$ cat config.mk
export PLATFORM = asap7
export DESIGN_NAME = alu_design
export DESIGN_NICKNAME = d
export VERILOG_FILES = /design/src/rtl/alu_pkg.sv /design/src/rtl/alu_shifter.sv /design/src/rtl/alu_design.sv
export SDC_FILE = /design/constraint.sdc
export NUM_CORES = 2
export LEC_CHECK = 0
export BUFFER_PORTS_ARGS = -buffer_cell BUFx3_ASAP7_75t_R
export CAP_MARGIN = 20
export CORE_ASPECT_RATIO = 1.1
export CORE_MARGIN = 0.5
export CORE_UTILIZATION = 58
export CORNER = WC
export DETAILED_ROUTE_END_ITERATION = 7
export PLACE_DENSITY = 0.82
export RECOVER_POWER = 25
export SYNTH_ARGS = -nofsm -noshare
export SYNTH_HDL_FRONTEND = slang
export SYNTH_HIERARCHICAL = 1
export SYNTH_MINIMUM_KEEP_SIZE = 0
export SYNTH_SLANG_ARGS = --single-unit
$ cat constraint.sdc
# times in ps, capacitances in fF
create_clock -name clk -period 3490 [get_ports clk]
set_input_delay 349 -clock clk [delete_from_list [all_inputs] [get_ports clk]]
set_output_delay 349 -clock clk [all_outputs]
set_load 5 [all_outputs]
$ cat src/rtl/alu_pkg.sv
// Shared types and constants for the 32-bit ALU.
// The package defines the opcode map, the shifter mode select and the datapath width.
package alu_pkg;

  localparam int ALU_W = 32;

  typedef enum logic [4:0] {
    OP_ADD   = 5'h00,
    OP_SUB   = 5'h01,
    OP_INC   = 5'h02,
    OP_DEC   = 5'h03,
    OP_AND   = 5'h04,
    OP_OR    = 5'h05,
    OP_XOR   = 5'h06,
    OP_NAND  = 5'h07,
    OP_NOR   = 5'h08,
    OP_XNOR  = 5'h09,
    OP_NOT   = 5'h0A,
    OP_SLL   = 5'h0B,
    OP_SRL   = 5'h0C,
    OP_SRA   = 5'h0D,
    OP_ROL   = 5'h0E,
    OP_ROR   = 5'h0F,
    OP_MUL   = 5'h10,
    OP_SLT   = 5'h11,
    OP_SLTU  = 5'h12,
    OP_EQ    = 5'h13,
    OP_PASSA = 5'h14,
    OP_PASSB = 5'h15,
    OP_NEG   = 5'h16
  } opcode_e;

  typedef enum logic [2:0] {
    SH_SLL = 3'd0,
    SH_SRL = 3'd1,
    SH_SRA = 3'd2,
    SH_ROL = 3'd3,
    SH_ROR = 3'd4
  } shift_mode_e;

endpackage

$ cat src/rtl/alu_shifter.sv
// Combinational shift/rotate unit.
// The carry output is the last bit shifted out, and it is 0 for rotates or for a zero amount.
module alu_shifter
  import alu_pkg::*;
(
  input  logic [ALU_W-1:0] a,
  input  logic [4:0]       amt,
  input  shift_mode_e      mode,
  output logic [ALU_W-1:0] res,
  output logic             carry
);

  // One guard bit on the exit side catches the last bit shifted out.
  logic [ALU_W:0]        sll_x;
  logic [ALU_W:0]        srl_x;
  logic signed [ALU_W:0] sra_x;
  logic [ALU_W-1:0]      rol_x;
  logic [ALU_W-1:0]      ror_x;
  logic [5:0]            inv_amt;

  always_comb begin
    inv_amt = 6'd32 - {1'b0, amt};
    sll_x   = {1'b0, a} << amt;
    srl_x   = {a, 1'b0} >> amt;
    sra_x   = $signed({a, 1'b0}) >>> amt;
    rol_x   = (a << amt) | (a >> inv_amt);
    ror_x   = (a >> amt) | (a << inv_amt);

    res   = '0;
    carry = 1'b0;
    case (mode)
      SH_SLL: begin
        res   = sll_x[ALU_W-1:0];
        carry = sll_x[ALU_W];
      end
      SH_SRL: begin
        res   = srl_x[ALU_W:1];
        carry = srl_x[0];
      end
      SH_SRA: begin
        res   = sra_x[ALU_W:1];
        carry = sra_x[0];
      end
      SH_ROL:  res = rol_x;
      SH_ROR:  res = ror_x;
      default: res = '0;
    endcase
  end

endmodule

$ cat src/rtl/alu_design.sv
// 32-bit ALU: a combinational opcode datapath followed by one result register.
// There is no handshake. The inputs are sampled on every rising edge, and the result for those inputs is visible one cycle later.
module alu_design
  import alu_pkg::*;
(
  input  logic             clk,
  input  logic             rst_n,
  input  logic [ALU_W-1:0] A,
  input  logic [ALU_W-1:0] B,
  input  logic [4:0]       opcode,
  output logic [ALU_W-1:0] out,
  output logic             carryout
);

  logic [ALU_W:0]     add_x;
  logic [ALU_W:0]     sub_x;
  logic [ALU_W:0]     inc_x;
  logic [2*ALU_W-1:0] prod;
  logic [ALU_W-1:0]   sh_res;
  logic               sh_carry;
  shift_mode_e        sh_mode;
  logic [ALU_W-1:0]   res;
  logic               cy;

  always_comb begin
    sh_mode = SH_SLL;
    case (opcode_e'(opcode))
      OP_SRL:  sh_mode = SH_SRL;
      OP_SRA:  sh_mode = SH_SRA;
      OP_ROL:  sh_mode = SH_ROL;
      OP_ROR:  sh_mode = SH_ROR;
      default: sh_mode = SH_SLL;
    endcase
  end

  alu_shifter u_shifter (
    .a     (A),
    .amt   (B[4:0]),
    .mode  (sh_mode),
    .res   (sh_res),
    .carry (sh_carry)
  );

  always_comb begin
    add_x = {1'b0, A} + {1'b0, B};
    // SUB is computed as A + ~B + 1, so the carry out means no borrow (A >= B).
    sub_x = {1'b0, A} + {1'b0, ~B} + 33'd1;
    inc_x = {1'b0, A} + 33'd1;
    prod  = {32'b0, A} * {32'b0, B};

    res = '0;
    cy  = 1'b0;
    case (opcode_e'(opcode))
      OP_ADD:   {cy, res} = add_x;
      OP_SUB:   {cy, res} = sub_x;
      OP_INC:   {cy, res} = inc_x;
      OP_DEC: begin
        res = A - 32'd1;
        cy  = (A != '0);
      end
      OP_AND:   res = A & B;
      OP_OR:    res = A | B;
      OP_XOR:   res = A ^ B;
      OP_NAND:  res = ~(A & B);
      OP_NOR:   res = ~(A | B);
      OP_XNOR:  res = ~(A ^ B);
      OP_NOT:   res = ~A;
      OP_SLL, OP_SRL, OP_SRA, OP_ROL, OP_ROR: begin
        res = sh_res;
        cy  = sh_carry;
      end
      OP_MUL: begin
        res = prod[ALU_W-1:0];
        cy  = |prod[2*ALU_W-1:ALU_W];
      end
      OP_SLT:   res = {31'b0, $signed(A) < $signed(B)};
      OP_SLTU:  res = {31'b0, A < B};
      OP_EQ:    res = {31'b0, A == B};
      OP_PASSA: res = A;
      OP_PASSB: res = B;
      OP_NEG: begin
        res = 32'd0 - A;
        cy  = (A == '0);
      end
      default: begin
        res = '0;
        cy  = 1'b0;
      end
    endcase
  end

  always_ff @(posedge clk or negedge rst_n) begin
    if (!rst_n) begin
      out      <= '0;
      carryout <= 1'b0;
    end else begin
      out      <= res;
      carryout <= cy;
    end
  end

endmodule

==> impl_metrics.ini <==
[run_status]
outcome = complete, no violations

[cells_and_area]
final_cells = 7253
finalNetCount = 7854
syn_to_final_growth_pct = -1.10
fillCellCount = 6351
antennaDiodeCount = 0
drive_above_1_share_pct = 37.3

[detailed_routing]
ant_nets = 0
drc = 0
m2Wirelength_um = 4880
top_layer = M7
route.m4.wl_um = 4340
wl_m3_um = 10500
num_vias = 61186
drt-initial-drc-count = 1936
routed_wl_um = 21200
detail_route.vias_per_cell = 8.44
detail_route.wl_per_cell_um = 2.92
firstDrtPassIters = 7

[global_routing]
track_usage_pct = 18.8
overflow = 0
first_global_vias = 56802
grt_max_degree = 104
grt_pass1_wl_um = 31500

[critical_path]
crit_path_start_kind = input port
cp.arrival_ps = 2321
crit_slowest_cell = FAx1
crit_path_end_kind = register
worst-setup-path-type = input port to register
critPathRequiredTime_ps = 3557
crit_buf_inv = 8
max_stage_delay_ps = 209
path_common_cell = FAx1
cp_max_fo = 31
cp_top_family = adder cells

[yosys]
synth_cells = 7179
ys.flop_type = DFFASRHQNx1
ys_ff_latch = 33
yosys.area.top_type = FAx1
synth_area_um2 = 732
yosysMostFrequentCell = INVx1
synth.top_cells.by_count = 1,691 x INVx1, 1,100 x AND2x2, 874 x FAx1, 479 x BUFx2, 373 x AO21x1
ys_async_sr_fraction_pct = 100
yosysUniqueCellTypes = 46
yosysWarnings = 33
yosysTopAreaCellShare_pct = 24.4
syn_avg_cell_area_um2 = 0.102
synth_area_leaders = FAx1 24%, AND2x2 13%, INVx1 10%, XNOR2x2 6.4%, BUFx2 4.8%
ys_seq_area_share_pct = 1.71

[die]
die_h_um = 38.3
dieArea_um2 = 1330
ios = 104
start_util_pct = 58.6
row_count = 137
core_area_um2 = 1250
die_w_um = 34.9

[sta]
finalCritPeriodShare_pct = 64.6
drv_slew = 0
fmax_ghz = 0.444
setup_viol = 0
rsz0062_at_grt = false
slew_headroom_pct = 0.808
worstMarginPinSlew_ps = 317
finalHoldViolCount = 0
finalSetupTns_ps = 0
min_period_ps = 2254

[clocking]
cts_tree = built
cts_setup_buffers = 0
clock_path_buffers = 2
cts_resized = 0
root_buffer = BUFx8
clk_pin_slew_ps = 31
cts_buffers = 5
clock-sinks = 33
htreeDepth = 2
cts_hold_buf = 0

[run]
cap_viol_max_count = 0

[place]
place_inst = 7245
numPortBuffers = 103
hpwlAfterDp_um = 16800
gp_congestion = 0.717

[hold_path]
hold_class = input port to async pin
## final cells by class
| class | count | area, µm² | area share, % |
|---|---|---|---|
| clock buffer | 5 | 0.875 | 0.121 |
| clock inverter | 3 | 0.262 | 0.0362 |
| inverter | 1692 | 74.1 | 10.2 |
| multi-input combinational | 4956 | 609 | 84.1 |
| sequential | 33 | 12.5 | 1.73 |
| tap | 343 | 10.0 | 1.38 |
| tie | 33 | 1.44 | 0.199 |
| timing repair buffer | 188 | 16.0 | 2.21 |
## layer usage
layer	vias to the layer above	GRT usage (%)
M7	-	0
M6	2	0.224
M5	72	6.97
M4	1092	8.32
M3	7200	39.6
M2	32987	36.9
M1	19833	-
## sequential cells by signal, indices dropped and copies added, names as in the netlist
name	cells
out	32
carryout	1
## cell families after synthesis
kind of cell	after synthesis	share of synthesized area (%)
simple gates	2212	26.9
other cells	1	0.00597
compound gates	1304	20.0
buf+inv	2189	15.1
flops	33	1.71
xor+xnor	443	9.70
fa+ha+maj	997	26.6
## placed cells by master (no fill, tap or decap), types with 5 or more instances in the layout
cell type / netlist / final
AND2x2: 1100 / 1100
AND3x1: 133 / 133
AND4x1: 28 / 28
AND5x1: 9 / 9
AO211x2: 7 / 7
AO21x1: 373 / 373
AO221x1: 117 / 117
AO222x2: 13 / 13
AO22x1: 26 / 26
AO32x1: 56 / 56
AOI211x1: 26 / 26
AOI21x1: 49 / 49
BUFx2: 479 / 60
BUFx3: 14 / 114
BUFx5: 0 / 10
BUFx8: 0 / 5
DFFASRHQNx1: 33 / 33
FAx1: 874 / 874
INVx1: 1691 / 1689
MAJx2: 123 / 123
NAND2x1: 306 / 306
NAND3x1: 9 / 9
NOR2x1: 205 / 205
NOR3x1: 8 / 8
OA211x2: 263 / 263
OA21x2: 246 / 246
OA22x2: 12 / 12
OA33x2: 6 / 6
OAI21x1: 84 / 84
OAI22x1: 12 / 12
OR2x2: 150 / 150
OR3x1: 183 / 183
OR4x1: 64 / 64
OR5x1: 14 / 14
TIEHIx1: 1 / 33
XNOR2x2: 293 / 293
XOR2x2: 150 / 150
## through the flow
step,instance area (µm²),worst slack [ps],hold WS [ps],util [%]
floorplan,734,1362,321,-
global placement,723,1173,399,57.8
detailed placement,723,1168,400,57.8
CTS,724,1247,311,57.9
global route,724,1176,349,57.9
finish,724,1236,343,57.9
## final timing paths
check                          start  endpoint  slack (ps)  cells after the start
max in group asynchronous      rst_n   out[18]        3089                      1
worst min-delay path           rst_n    out[7]         343                      1
min in group clk           opcode[4]    out[0]         389                      3
worst max-delay path           A[13]  carryout        1236                     31
Power is not shown: default switching activity piles up to over one toggle a cycle in this logic, so the estimate is an artifact.
